[src/rtl/trace_dispatcher_if.sv]
// Trace dispatcher bus bundle: command input plus data-cache and
// instruction-cache output channels. The dispatcher uses the slave view,
// a command source / cache model uses the master view.
interface trace_dispatcher_if #(
  parameter int unsigned ADDR_W = 32
);
  // Trace command input channel
  logic              in_valid;
  logic              in_ready;
  logic [3:0]        in_cmd;
  logic [ADDR_W-1:0] in_addr;
  logic              in_last;

  // Data-cache channel
  logic              d_valid;
  logic              d_ready;
  logic [3:0]        d_cmd;
  logic [ADDR_W-1:0] d_addr;

  // Instruction-cache channel
  logic              i_valid;
  logic              i_ready;
  logic [3:0]        i_cmd;
  logic [ADDR_W-1:0] i_addr;

  modport slave (
    input  in_valid, in_cmd, in_addr, in_last, d_ready, i_ready,
    output in_ready, d_valid, d_cmd, d_addr, i_valid, i_cmd, i_addr
  );

  modport master (
    output in_valid, in_cmd, in_addr, in_last, d_ready, i_ready,
    input  in_ready, d_valid, d_cmd, d_addr, i_valid, i_cmd, i_addr
  );
endinterface

[src/rtl/trace_dispatcher.sv]
// Trace dispatcher: buffers trace commands in a FIFO and routes each head
// entry to the data-cache channel, the instruction-cache channel, or both.
// Invalid command codes are dropped and counted; an entry flagged last
// ends the trace and locks the block until reset.
// Optional per-class statistics counters: define TRACE_DISPATCH_STATS_EN.
module trace_dispatcher #(
  parameter int unsigned ADDR_W = 32,
  parameter int unsigned DEPTH  = 8,
  parameter int unsigned CNT_W  = 16
) (
  input  logic                clk,
  input  logic                rst_n,
  trace_dispatcher_if.slave   bus,
  output logic                done,
  output logic [CNT_W-1:0]    err_count
`ifdef TRACE_DISPATCH_STATS_EN
  ,
  output logic [CNT_W-1:0]    rd_count,
  output logic [CNT_W-1:0]    wr_count,
  output logic [CNT_W-1:0]    if_count,
  output logic [CNT_W-1:0]    snoop_count,
  output logic [CNT_W-1:0]    bcast_count
`endif
);

  localparam int unsigned   PTR_W     = $clog2(DEPTH);
  localparam logic [PTR_W:0] FIFO_FULL = (PTR_W + 1)'(DEPTH);

  typedef enum logic [1:0] {
    IDLE     = 2'd0,
    ISSUE    = 2'd1,
    FINISHED = 2'd2
  } state_e;

  function automatic logic [CNT_W-1:0] sat_inc(input logic [CNT_W-1:0] v);
    return (v == '1) ? v : v + 1'b1;
  endfunction

  // FIFO storage (no reset needed: occupancy and pointers define validity)
  logic [3:0]        cmd_mem_q  [DEPTH];
  logic [ADDR_W-1:0] addr_mem_q [DEPTH];
  logic              last_mem_q [DEPTH];

  state_e            state_q, state_d;
  logic [PTR_W-1:0]  wr_ptr_q, wr_ptr_d;
  logic [PTR_W-1:0]  rd_ptr_q, rd_ptr_d;
  logic [PTR_W:0]    count_q, count_d;
  logic              d_sent_q, d_sent_d;
  logic              i_sent_q, i_sent_d;
  logic              done_q, done_d;
  logic [CNT_W-1:0]  err_cnt_q, err_cnt_d;
  logic              ready_en_q, ready_en_d;
`ifdef TRACE_DISPATCH_STATS_EN
  logic [CNT_W-1:0]  rd_cnt_q, rd_cnt_d;
  logic [CNT_W-1:0]  wr_cnt_q, wr_cnt_d;
  logic [CNT_W-1:0]  if_cnt_q, if_cnt_d;
  logic [CNT_W-1:0]  snoop_cnt_q, snoop_cnt_d;
  logic [CNT_W-1:0]  bcast_cnt_q, bcast_cnt_d;
`endif

  logic [3:0]        head_cmd;
  logic [ADDR_W-1:0] head_addr;
  logic              head_last;
  logic              tgt_d, tgt_i, cmd_ok;
  logic              issuing, d_vld, i_vld, in_rdy;
  logic              push, pop, d_hs, i_hs, d_clr, i_clr;

  // Decode the FIFO head into its target channel(s)
  always_comb begin
    head_cmd  = cmd_mem_q[rd_ptr_q];
    head_addr = addr_mem_q[rd_ptr_q];
    head_last = last_mem_q[rd_ptr_q];
    tgt_d     = 1'b0;
    tgt_i     = 1'b0;
    case (head_cmd)
      4'd0, 4'd1, 4'd3, 4'd4: tgt_d = 1'b1;
      4'd2:                   tgt_i = 1'b1;
      4'd8, 4'd9: begin
        tgt_d = 1'b1;
        tgt_i = 1'b1;
      end
      default: ;
    endcase
    cmd_ok = tgt_d | tgt_i;
  end

  // Handshake outputs derived only from registered state (never from x_ready);
  // rst_n gating forces them low for the whole time reset is asserted
  always_comb begin
    issuing = rst_n && (state_q == ISSUE);
    d_vld   = issuing && tgt_d && !d_sent_q;
    i_vld   = issuing && tgt_i && !i_sent_q;
    in_rdy  = rst_n && ready_en_q && !done_q && (count_q != FIFO_FULL);
  end

  assign bus.in_ready = in_rdy;
  assign bus.d_valid  = d_vld;
  assign bus.d_cmd    = d_vld ? head_cmd  : '0;
  assign bus.d_addr   = d_vld ? head_addr : '0;
  assign bus.i_valid  = i_vld;
  assign bus.i_cmd    = i_vld ? head_cmd  : '0;
  assign bus.i_addr   = i_vld ? head_addr : '0;
  assign done         = done_q;
  assign err_count    = err_cnt_q;
`ifdef TRACE_DISPATCH_STATS_EN
  assign rd_count     = rd_cnt_q;
  assign wr_count     = wr_cnt_q;
  assign if_count     = if_cnt_q;
  assign snoop_count  = snoop_cnt_q;
  assign bcast_count  = bcast_cnt_q;
`endif

  // Next-state: FIFO bookkeeping, per-channel completion and FSM transitions
  always_comb begin
    state_d    = state_q;
    wr_ptr_d   = wr_ptr_q;
    rd_ptr_d   = rd_ptr_q;
    count_d    = count_q;
    d_sent_d   = d_sent_q;
    i_sent_d   = i_sent_q;
    done_d     = done_q;
    err_cnt_d  = err_cnt_q;
    ready_en_d = 1'b1;
`ifdef TRACE_DISPATCH_STATS_EN
    rd_cnt_d    = rd_cnt_q;
    wr_cnt_d    = wr_cnt_q;
    if_cnt_d    = if_cnt_q;
    snoop_cnt_d = snoop_cnt_q;
    bcast_cnt_d = bcast_cnt_q;
`endif

    push  = bus.in_valid && in_rdy;
    d_hs  = d_vld && bus.d_ready;
    i_hs  = i_vld && bus.i_ready;
    // A channel is finished when untargeted, already sent, or sending now;
    // an invalid code targets nothing and therefore pops immediately
    d_clr = !tgt_d || d_sent_q || d_hs;
    i_clr = !tgt_i || i_sent_q || i_hs;
    pop   = (state_q == ISSUE) && d_clr && i_clr;

    if (push) wr_ptr_d = wr_ptr_q + 1'b1;
    if (pop)  rd_ptr_d = rd_ptr_q + 1'b1;

    case ({push, pop})
      2'b10:   count_d = count_q + 1'b1;
      2'b01:   count_d = count_q - 1'b1;
      default: ;
    endcase

    if (pop) begin
      d_sent_d = 1'b0;
      i_sent_d = 1'b0;
    end else begin
      d_sent_d = d_sent_q | d_hs;
      i_sent_d = i_sent_q | i_hs;
    end

    case (state_q)
      IDLE: begin
        if (count_q != '0) state_d = ISSUE;
      end
      ISSUE: begin
        if (pop) begin
          if (!cmd_ok) err_cnt_d = sat_inc(err_cnt_q);
          if (head_last) begin
            // End of trace: anything still queued (or pushed now) is discarded
            state_d  = FINISHED;
            done_d   = 1'b1;
            count_d  = '0;
            rd_ptr_d = wr_ptr_d;
          end else if (count_d == '0) begin
            state_d = IDLE;
          end
        end
      end
      FINISHED: ;
      default: state_d = IDLE;
    endcase

`ifdef TRACE_DISPATCH_STATS_EN
    if (pop) begin
      case (head_cmd)
        4'd0:       rd_cnt_d    = sat_inc(rd_cnt_q);
        4'd1:       wr_cnt_d    = sat_inc(wr_cnt_q);
        4'd2:       if_cnt_d    = sat_inc(if_cnt_q);
        4'd3, 4'd4: snoop_cnt_d = sat_inc(snoop_cnt_q);
        4'd8, 4'd9: bcast_cnt_d = sat_inc(bcast_cnt_q);
        default: ;
      endcase
    end
`endif
  end

  // Control and status registers with synchronous active-low reset
  always_ff @(posedge clk) begin
    if (!rst_n) begin
      state_q    <= IDLE;
      wr_ptr_q   <= '0;
      rd_ptr_q   <= '0;
      count_q    <= '0;
      d_sent_q   <= 1'b0;
      i_sent_q   <= 1'b0;
      done_q     <= 1'b0;
      err_cnt_q  <= '0;
      ready_en_q <= 1'b0;
`ifdef TRACE_DISPATCH_STATS_EN
      rd_cnt_q    <= '0;
      wr_cnt_q    <= '0;
      if_cnt_q    <= '0;
      snoop_cnt_q <= '0;
      bcast_cnt_q <= '0;
`endif
    end else begin
      state_q    <= state_d;
      wr_ptr_q   <= wr_ptr_d;
      rd_ptr_q   <= rd_ptr_d;
      count_q    <= count_d;
      d_sent_q   <= d_sent_d;
      i_sent_q   <= i_sent_d;
      done_q     <= done_d;
      err_cnt_q  <= err_cnt_d;
      ready_en_q <= ready_en_d;
`ifdef TRACE_DISPATCH_STATS_EN
      rd_cnt_q    <= rd_cnt_d;
      wr_cnt_q    <= wr_cnt_d;
      if_cnt_q    <= if_cnt_d;
      snoop_cnt_q <= snoop_cnt_d;
      bcast_cnt_q <= bcast_cnt_d;
`endif
    end
  end

  // FIFO write port
  always_ff @(posedge clk) begin
    if (rst_n && push) begin
      cmd_mem_q[wr_ptr_q]  <= bus.in_cmd;
      addr_mem_q[wr_ptr_q] <= bus.in_addr;
      last_mem_q[wr_ptr_q] <= bus.in_last;
    end
  end

endmodule

[src/flat_wrapper.sv]
// flat-port wrapper written by rule: the top's interface ports become plain ports
module trace_dispatcher_flat 
#(
  parameter int unsigned ADDR_W = 32,
  parameter int unsigned DEPTH  = 8,
  parameter int unsigned CNT_W  = 16
)
  (clk, rst_n, done, err_count, bus_in_valid, bus_in_cmd, bus_in_addr, bus_in_last, bus_d_ready, bus_i_ready, bus_in_ready, bus_d_valid, bus_d_cmd, bus_d_addr, bus_i_valid, bus_i_cmd, bus_i_addr);
  trace_dispatcher_if #(.ADDR_W(ADDR_W)) bus_i ();
  input  logic clk;
  input  logic rst_n;
  output logic done;
  output logic [CNT_W-1:0] err_count;
  input wire logic [$bits(bus_i.in_valid)-1:0] bus_in_valid;
  input wire logic [$bits(bus_i.in_cmd)-1:0] bus_in_cmd;
  input wire logic [$bits(bus_i.in_addr)-1:0] bus_in_addr;
  input wire logic [$bits(bus_i.in_last)-1:0] bus_in_last;
  input wire logic [$bits(bus_i.d_ready)-1:0] bus_d_ready;
  input wire logic [$bits(bus_i.i_ready)-1:0] bus_i_ready;
  output wire logic [$bits(bus_i.in_ready)-1:0] bus_in_ready;
  output wire logic [$bits(bus_i.d_valid)-1:0] bus_d_valid;
  output wire logic [$bits(bus_i.d_cmd)-1:0] bus_d_cmd;
  output wire logic [$bits(bus_i.d_addr)-1:0] bus_d_addr;
  output wire logic [$bits(bus_i.i_valid)-1:0] bus_i_valid;
  output wire logic [$bits(bus_i.i_cmd)-1:0] bus_i_cmd;
  output wire logic [$bits(bus_i.i_addr)-1:0] bus_i_addr;
  assign bus_i.in_valid = bus_in_valid;
  assign bus_i.in_cmd = bus_in_cmd;
  assign bus_i.in_addr = bus_in_addr;
  assign bus_i.in_last = bus_in_last;
  assign bus_i.d_ready = bus_d_ready;
  assign bus_i.i_ready = bus_i_ready;
  assign bus_in_ready = bus_i.in_ready;
  assign bus_d_valid = bus_i.d_valid;
  assign bus_d_cmd = bus_i.d_cmd;
  assign bus_d_addr = bus_i.d_addr;
  assign bus_i_valid = bus_i.i_valid;
  assign bus_i_cmd = bus_i.i_cmd;
  assign bus_i_addr = bus_i.i_addr;
  trace_dispatcher #(.ADDR_W(ADDR_W), .DEPTH(DEPTH), .CNT_W(CNT_W)) u_core (.clk(clk), .rst_n(rst_n), .bus(bus_i), .done(done), .err_count(err_count));
endmodule
[config.mk]
export PLATFORM = asap7
export DESIGN_NAME = trace_dispatcher_flat
export DESIGN_NICKNAME = d
export VERILOG_FILES = /design/src/rtl/trace_dispatcher_if.sv /design/src/rtl/trace_dispatcher.sv /design/src/flat_wrapper.sv
export SDC_FILE = /design/constraint.sdc
export NUM_CORES = 1
export LEC_CHECK = 0
export ABC_CLOCK_PERIOD_IN_PS = 1090
export BUFFER_PORTS_ARGS = -buffer_cell BUFx3_ASAP7_75t_R
export CAP_MARGIN = 20
export CORE_MARGIN = 1
export CORE_UTILIZATION = 65
export CORNER = BC
export CTS_CLUSTER_DIAMETER = 15
export CTS_CLUSTER_SIZE = 16
export DETAILED_ROUTE_END_ITERATION = 10
export GPL_TIMING_DRIVEN = 0
export PLACE_DENSITY_LB_ADDON = 0.25
export SYNTH_ARGS = -nofsm -noshare
export SYNTH_HDL_FRONTEND = slang
export SYNTH_SLANG_ARGS = --single-unit
[constraint.sdc]
# times in ps, capacitances in fF
create_clock -name clk -period 1090 [get_ports clk]
set_input_delay 109 -clock clk [delete_from_list [all_inputs] [get_ports clk]]
set_output_delay 109 -clock clk [all_outputs]
set_load 1 [all_outputs]
==> Word-level counts from Yosys, hierarchy flattened <==
Memories as Yosys holds them, arrays and structs flattened. A register that Yosys moved wholly into a read port is not among the register bits.
Index checks and enable logic that the tools add are counted.
{ "totals": {"memories": 3, "regBits": 32, "input_bits": 42, "out_inout_bits": 92, "ramBits": 296, "rom_bits": 0, "latch_bits": 0} }
{ "classes": {"n_reduce_logical": 33, "bitwise": 7, "n_addsub": 5, "n_mul": 0, "n_div": 0, "shifts": 0, "mux": 26, "eq_ne": 15, "magnitude_cmp": 0} }
{ "mem_list": {"columns": ["name", "depth", "width", "rd", "rd_clocked_by_memory_dff", "wr", "line", "source"], "rows": [
  ["u_core.addr_mem_q", 8, 32, 1, 1, 1, "trace_dispatcher.sv:41", "logic [ADDR_W-1:0] addr_mem_q [DEPTH];"],
  ["u_core.cmd_mem_q", 8, 4, 1, 1, 1, "trace_dispatcher.sv:40", "logic [3:0] cmd_mem_q [DEPTH];"],
  ["u_core.last_mem_q", 8, 1, 1, 1, 1, "trace_dispatcher.sv:42", "logic last_mem_q [DEPTH];"]
]} }
{ "ops": {"columns": ["operator", "count"], "rows": [
  ["$mux W32", 2],
  ["$mux W3", 8],
  ["$mux W4", 5],
  ["$add A16 B1 Y16 const B", 1],
  ["$eq A16 B16 Y1 const B", 1],
  ["$logic_and A1 B1 Y1", 14],
  ["$eq A4 B2 Y1 const B", 2],
  ["$eq A4 B4 Y1 const B", 2],
  ["$logic_not A4 Y1", 2],
  ["$mux W2", 4],
  ["$pmux W4 S2", 1],
  ["$reduce_and A4 Y1", 2],
  ["$add A3 B1 Y3 const B", 2],
  ["$pmux W2 S3", 1],
  ["$reduce_or A6 Y1", 1],
  ["$logic_not A1 Y1", 5],
  ["$mux W1", 5],
  ["$add A4 B1 Y4 const B", 1],
  ["$eq A2 B1 Y1 const B", 2],
  ["$eq A2 B2 Y1 const B", 2],
  ["$eq A4 B1 Y1 const B", 1],
  ["$eq A4 B3 Y1 const B", 1],
  ["$logic_or A1 B1 Y1", 4],
  ["$ne A2 B1 Y1 const B", 2],
  ["other kinds (10)", 15]
]} }

==> Logic depth before layout (Yosys ltp) <==
Gate-level depths: netlist of the first run.
{ "depth": {"depth_word": 16, "ltp_mapped": 14, "mapped_depth_nobuf": 13} }

==> Worst setup path before layout of the first run <==
No wires, ideal clock.
{ "synth_path": {"path_kind": "flip-flop to output port", "startpoint": "register u_core.rd_ptr_q[1] (netlist name)", "endpoint": "output bus_i_addr[25]", "arrival_time_ps": 273.6, "path_slack_ps": 707.4, "stages_incl_launch_ff": 12, "cell_sequence": "DFFHQNx1 INVx3 AND2x2 OA211x2 OR4x2 OA21x2 OR3x1 INVx1 AND3x1 BUFx2 BUFx2 AND2x2"} }
{ "synth_lines": {"columns": ["element", "line", "source"], "rows": [
  ["end, declared", "flat_wrapper.sv:26", "output wire logic [$bits(bus_i.i_addr)-1:0] bus_i_addr;"]
]} }

==> results.toml, run 1 <==
[global_route]
grt_overflow = 0
grt_pass1_wl_um = 7720
grt_usage = 0.139
grt_pass1_vias = 15100
grt_max_degree = 17

[cts]
insertion_delay_ps = 74
path_clk_slew_ps = 15
post_cts_resized = 0
cts_tree = "built"
postCtsSetupBuffers = 0
cts_root_buffer = "BUFx4"
cts_hold_buf = 0
clock_sinks = 328
cts.path.max_buffers = 3
h-tree-depth = 1
numCtsBuffers = 24

[sta]
relSlewSlack = 0.760
skew_ps = 4.63
tns_ps = 0
post-route-period-util = 0.484
drv_slew = 0
hold_viol_final = 0
fmax_mhz = 1890
setup_viol = 0
tightest_slew_ps = 76.9
finalCriticalPeriod_ps = 528
rsz0062_at_grt = "false"

[hold_path]
min_path_type = "in2reg"
hp-start = "rst_n"
hold_depth = 1
whs_endpoint = "u_core.ready_en_q"

[drt]
wl_per_cell_um = 2.38
first_pass_iters = 4
drc = 0
wl_um = 5020
vias_per_cell = 7.72
drt_iter0_drc = 360
vias = 16300
postRouteAntennaNets = 0

[cells_and_area]
syn2layout_area_growth_pct = 8.84
final_area_um2 = 246
fill_cells = 1834
final_cells = 2111
antenna_cells = 0
multiInputGateArea_um2 = 114
seqCellArea_um2 = 95.6
postLayoutCoreUtil = 0.721
drive_gt1_frac = 0.303
nets = 2018

[floorplan]
boundaryPins = 134
die_w_um = 20.6
rows = 68
start_util = 0.663
dieArea_um2 = 426
die_y_um = 20.6
fp.coreArea_um2 = 341

[place]
port_buffers = 132
dp.cells = 2085
gp_congestion = 0.596
place_area_um2 = 242
dp_hpwl_um = 3540

[critical_path]
slowest_delay_ps = 64
rr_startpoint = "u_core.rd_ptr_q[1]"
required_ps = 981
worstPathArrival_ps = 419
cp_cell_sequence = "INVx3, AND2x2, OA211x2, OR4x2, OA21x2, OR3x1, INVx1, AND3x1, BUFx2, BUFx2, AND2x2, BUFx3"
ff2ff_path_depth = 12
critPathBufInv = 5
crit_path_start_kind = "flop"
ff2ff_setup_slack_ps = 696
cp_slowest_cell = "DFFHQNx1"
end_kind = "output port"
path_class = "reg2out"
cp_max_fo = 10
r2r_end = "u_core.state_q[0]"
path_delay_family = "simple AND/OR/NAND/NOR gates"

[synth]
synth-xor-area-share = 0.0100
yosysMostFrequentCell = "AO21x1"
synthAdderAreaFrac = 0.000903
ys_top_cells_by_count = "340 x AO21x1, 328 x DFFHQNx1, 306 x NOR2x1"
yosysTopAreaCellShare = 0.423
yosys.area_share.simple = 0.256
ys_ff_latch = 328
synth.area.top_cells = "DFFHQNx1 42%, AO21x1 13%, NOR2x1 12%"
synthCells = 1817
ys_warn_count = 1
synth_ff_type = "DFFHQNx1"
synth_top_cell_by_area = "DFFHQNx1"
synthesis.area_um2 = 226
ys_types = 41
synth_comb_area_leader = "simple AND/OR/NAND/NOR gates"
synthesis.nets = 1860
synth-compound-area-share = 0.237
async_reset_ff_frac = 0
yosysSeqAreaShare = 0.423
syn_area_per_cell_um2 = 0.124

[run_status]
run_status = "completed"

[job]
drv_cap = 0

[power]
power-per-cell-area_nw_per_um2 = 6800
power.leakage_nw = 167
peakVddDrop_uv = 1900
-- power breakdown --
part	total (mW)	internal [mW]	switching (mW)
Clock	0.240	0.0991	0.141
Combinational	0.775	0.425	0.349
Sequential	0.656	0.590	0.0662
Total	1.67	1.11	0.557
-- per-layer routing --
layer | routed length, µm | part of all wire | GRT usage
M5 | 146 | 0.029 | 0.0258
M7 | 5 | 0.0010 | 0.00131
M4 | 657 | 0.13 | 0.0252
M6 | 0 | 0 | 0
M2 | 1750 | 0.35 | 0.330
M3 | 2460 | 0.49 | 0.291
-- flip-flops by register name, summed over array words and instances, names as in the netlist --
name               count
u_core.addr_mem_q    256
u_core.cmd_mem_q      32
u_core.err_count      16
u_core.last_mem_q      8
u_core.count_q         4
u_core.rd_ptr_q        3
u_core.wr_ptr_q        3
u_core.state_q         2
u_core.d_sent_q        1
u_core.done            1
u_core.i_sent_q        1
u_core.ready_en_q      1
-- worst max path at each step --
stage                       startpoint        endpoint  slack, ps  cells after the start
floorplan           u_core.rd_ptr_q[1]  bus_i_addr[25]        707                     11
global placement    u_core.rd_ptr_q[1]  bus_i_addr[24]        646                     12
detailed placement  u_core.rd_ptr_q[1]  bus_i_addr[24]        644                     12
CTS                 u_core.rd_ptr_q[1]  bus_i_addr[24]        564                     12
global route        u_core.rd_ptr_q[1]  bus_i_addr[23]        548                     12
finish              u_core.rd_ptr_q[1]  bus_i_addr[24]        562                     12
-- metrics by stage --
step	setup slack, ps	power, mW	hold slack (ps)
after floorplan	707	1.32	35.4
after global placement	646	1.43	36.3
after detailed placement	644	1.44	36.7
after CTS	564	1.67	31.9
after global routing	548	1.72	29.6
final	562	1.67	34.4
-- logic make-up after synthesis --
family	count (synthesis)
buf+inv	276
other cells	1
simple gates	654
flops	328
compound gates	543
xor+xnor	14
fa+ha+maj	1
-- placed cells by master, fill, tap and decap left out, drive strengths merged --
cell | Yosys | routed
BUF | 130 | 287
OAI21 | 31 | 31
TIELO | 1 | 1
NOR2 | 307 | 307
OAI22 | 1 | 1
OR2 | 35 | 35
XNOR2 | 13 | 13
OR5 | 1 | 1
XOR2 | 1 | 1
AOI21 | 8 | 8
OR4 | 4 | 4
DFFHQN | 328 | 328
AO33 | 2 | 2
NOR3 | 4 | 4
OA21 | 41 | 41
FA | 1 | 1
AND4 | 9 | 9
AO21 | 340 | 340
AND2 | 99 | 99
AND3 | 20 | 20
INV | 146 | 146
AO32 | 1 | 1
AO31 | 1 | 1
AOI221 | 3 | 3
OA31 | 1 | 1
NAND2 | 126 | 126
OA211 | 110 | 110
CKINVDC | 0 | 1
OR3 | 46 | 46
AND5 | 3 | 3
AO221 | 1 | 1
AO22 | 3 | 3
-- cell type report --
cell class | instances | share of cell area
Sequential cell | 328 | 0.389
Multi-Input combinational cell | 1212 | 0.463
Clock buffer | 25 | 0.0169
Inverter | 146 | 0.0263
Tap cell | 136 | 0.0161
Tie cell | 1 | 0.000178
Clock inverter | 1 | 0.00130
Timing Repair Buffer | 132 | 0.0469
Buffer | 130 | 0.0405
(Power assumes the default switching activity.)
==> run 2, diff against run 1 <==
--- a/config.mk
+++ b/config.mk
@@ -5,11 +5,11 @@
 export SDC_FILE = /design/constraint.sdc
 export NUM_CORES = 1
 export LEC_CHECK = 0
-export ABC_CLOCK_PERIOD_IN_PS = 1090
+export ABC_CLOCK_PERIOD_IN_PS = 530
 export BUFFER_PORTS_ARGS = -buffer_cell BUFx3_ASAP7_75t_R
 export CAP_MARGIN = 20
 export CORE_MARGIN = 1
-export CORE_UTILIZATION = 65
+export CORE_UTILIZATION = 61
 export CORNER = BC
 export CTS_CLUSTER_DIAMETER = 15
 export CTS_CLUSTER_SIZE = 16
==> constraint.sdc (replaced) <==
# times in ps, capacitances in fF
create_clock -name clk -period 530 [get_ports clk]
set_input_delay 53 -clock clk [delete_from_list [all_inputs] [get_ports clk]]
set_output_delay 53 -clock clk [all_outputs]
set_load 1 [all_outputs]
==> results.toml, run 2 (synthesized netlist as in run 1, its figures left out) <==
[floorplan]
die_y_um = 21.2
rows = 70
dieArea_um2 = 451
die_w_um = 21.2
fp.coreArea_um2 = 362
start_util = 0.624
boundaryPins = 134

[cells_and_area]
final_cells = 2155
mostFrequentLayoutCells = "340 x AO21x1, 328 x DFFHQNx1, 306 x NOR2x1"
drive_gt1_frac = 0.317
regMostFlops = "u_core.addr_mem_q"
nets = 2058
syn2layout_area_growth_pct = 10.2
antenna_cells = 0
final_common_cell = "AO21x1"
multiInputGateArea_um2 = 114
fill_cells = 2020
largest_register_ffs = 256
seqCellArea_um2 = 95.6
final_area_um2 = 249

[power]
power.leakage_nw = 169
peakVddDrop_uv = 3980
power-per-cell-area_nw_per_um2 = 13900
total_power_mw = 3.45

[hold_path]
min_path_type = "in2reg"

[sta]
rsz0062_at_grt = "false"
fmax_mhz = 2110
post-route-period-util = 0.894
finalCriticalPeriod_ps = 474
hold_viol_final = 0
tns_ps = 0
tightest_slew_ps = 73.4
relSlewSlack = 0.771
drv_slew = 0
setup_viol = 0
skew_ps = 4.80
worst_hold_slack_ps = 3.64

[cts]
cts_tree = "built"
cts.path.max_buffers = 3
clock_sinks = 328
cts_root_buffer = "BUFx4"
path_clk_slew_ps = 15
numCtsBuffers = 24
post_cts_resized = 0
h-tree-depth = 1
insertion_delay_ps = 74

[place]
dp_hpwl_um = 3630
port_buffers = 132
gp_congestion = 0.584
dp.cells = 2089
place_area_um2 = 242

[drt]
postRouteAntennaNets = 0
wl_m4_um = 607
wl_um = 5180
m3_length_um = 2560
vias = 16700
vias_per_cell = 7.73
wl_m2_um = 1870
first_pass_iters = 4
drc = 0
drt_iter0_drc = 377
dr.max_layer_used = "M5"
wl_per_cell_um = 2.40

[critical_path]
crit_path_start_kind = "flop"
required_ps = 477
cp_max_fo = 10
cp_cell_sequence = "INVx3, AND2x2, OA211x2, OR4x2, OA21x2, OR3x1, INVx1, AND3x1, BUFx2, BUFx2, AND2x2, BUFx3"
critPathBufInv = 5
end_kind = "output port"
slowest_delay_ps = 64
cp_slowest_cell = "DFFHQNx1"
path_delay_family = "simple AND/OR/NAND/NOR gates"
path_class = "reg2out"
worstPathArrival_ps = 421

[run_status]
run_status = "completed"

[global_route]
grt_usage = 0.135
grt_max_degree = 17
grt_pass1_wl_um = 7890
grt_pass1_vias = 15000
grt_overflow = 0

[job]
drv_cap = 0
[run 2: changes by cell type in the layout (fill, tap and decap cells not counted)]
cell	delta
BUFx2	+40
[run 2: through the flow]
step	utilization	setup slack [ps]
floorplan	-	174
global placement	0.667	136
detailed placement	0.667	133
CTS	0.687	56.7
global route	0.687	43.6
finish	0.687	56.2
[run 2: routing by layer]
metal | vias to the layer above | GRT usage
M7 | - | 0
M6 | 0 | 0
M5 | 0 | 0.0221
M4 | 138 | 0.0229
M3 | 1196 | 0.284
M2 | 8987 | 0.323
M1 | 6347 | -
[run 2: area by class of cell]
| cell class | count | share of cell area |
|---|---|---|
| multi-input cells | 1212 | 0.457 |
| flip-flops and latches | 328 | 0.384 |
| repair buffers | 172 | 0.0581 |
| plain buffers | 130 | 0.0400 |
| inverters | 146 | 0.0260 |
| clock buffers | 25 | 0.0167 |
| well taps | 140 | 0.0164 |
| clock inverters | 1 | 0.00129 |
| tie cells | 1 | 0.000176 |
[run 2: final timing paths]
| kind | from | slack, ps | cells after the start | endpoint |
|---|---|---|---|---|
| hold / removal | bus_i_ready | 4 | 3 | u_core.i_sent_q |
| setup reg to reg | u_core.rd_ptr_q[1] | 131 | 12 | u_core.state_q[0] |
| setup / recovery | u_core.rd_ptr_q[1] | 56 | 12 | bus_i_addr[22] |
| hold reg to reg | u_core.done | 38 | 1 | u_core.done |
[run 2: worst min-delay path, delay by kind of cell]
kind                   cells  cell delay (ps)
and+or+nand+nor            1               12
AOI/OAI and AO/OA          1               14
buffers and inverters      1               11
[run 2: what timing repair did]
item	CTS	global route
setup buffers	0	0
hold endpoints to repair	295	1
hold buffers	39	1
[run 2: power breakdown]
part	switching [mW]	internal, mW
combinational	0.729	0.880
clock	0.292	0.204
sequential	0.135	1.21
total	1.16	2.30
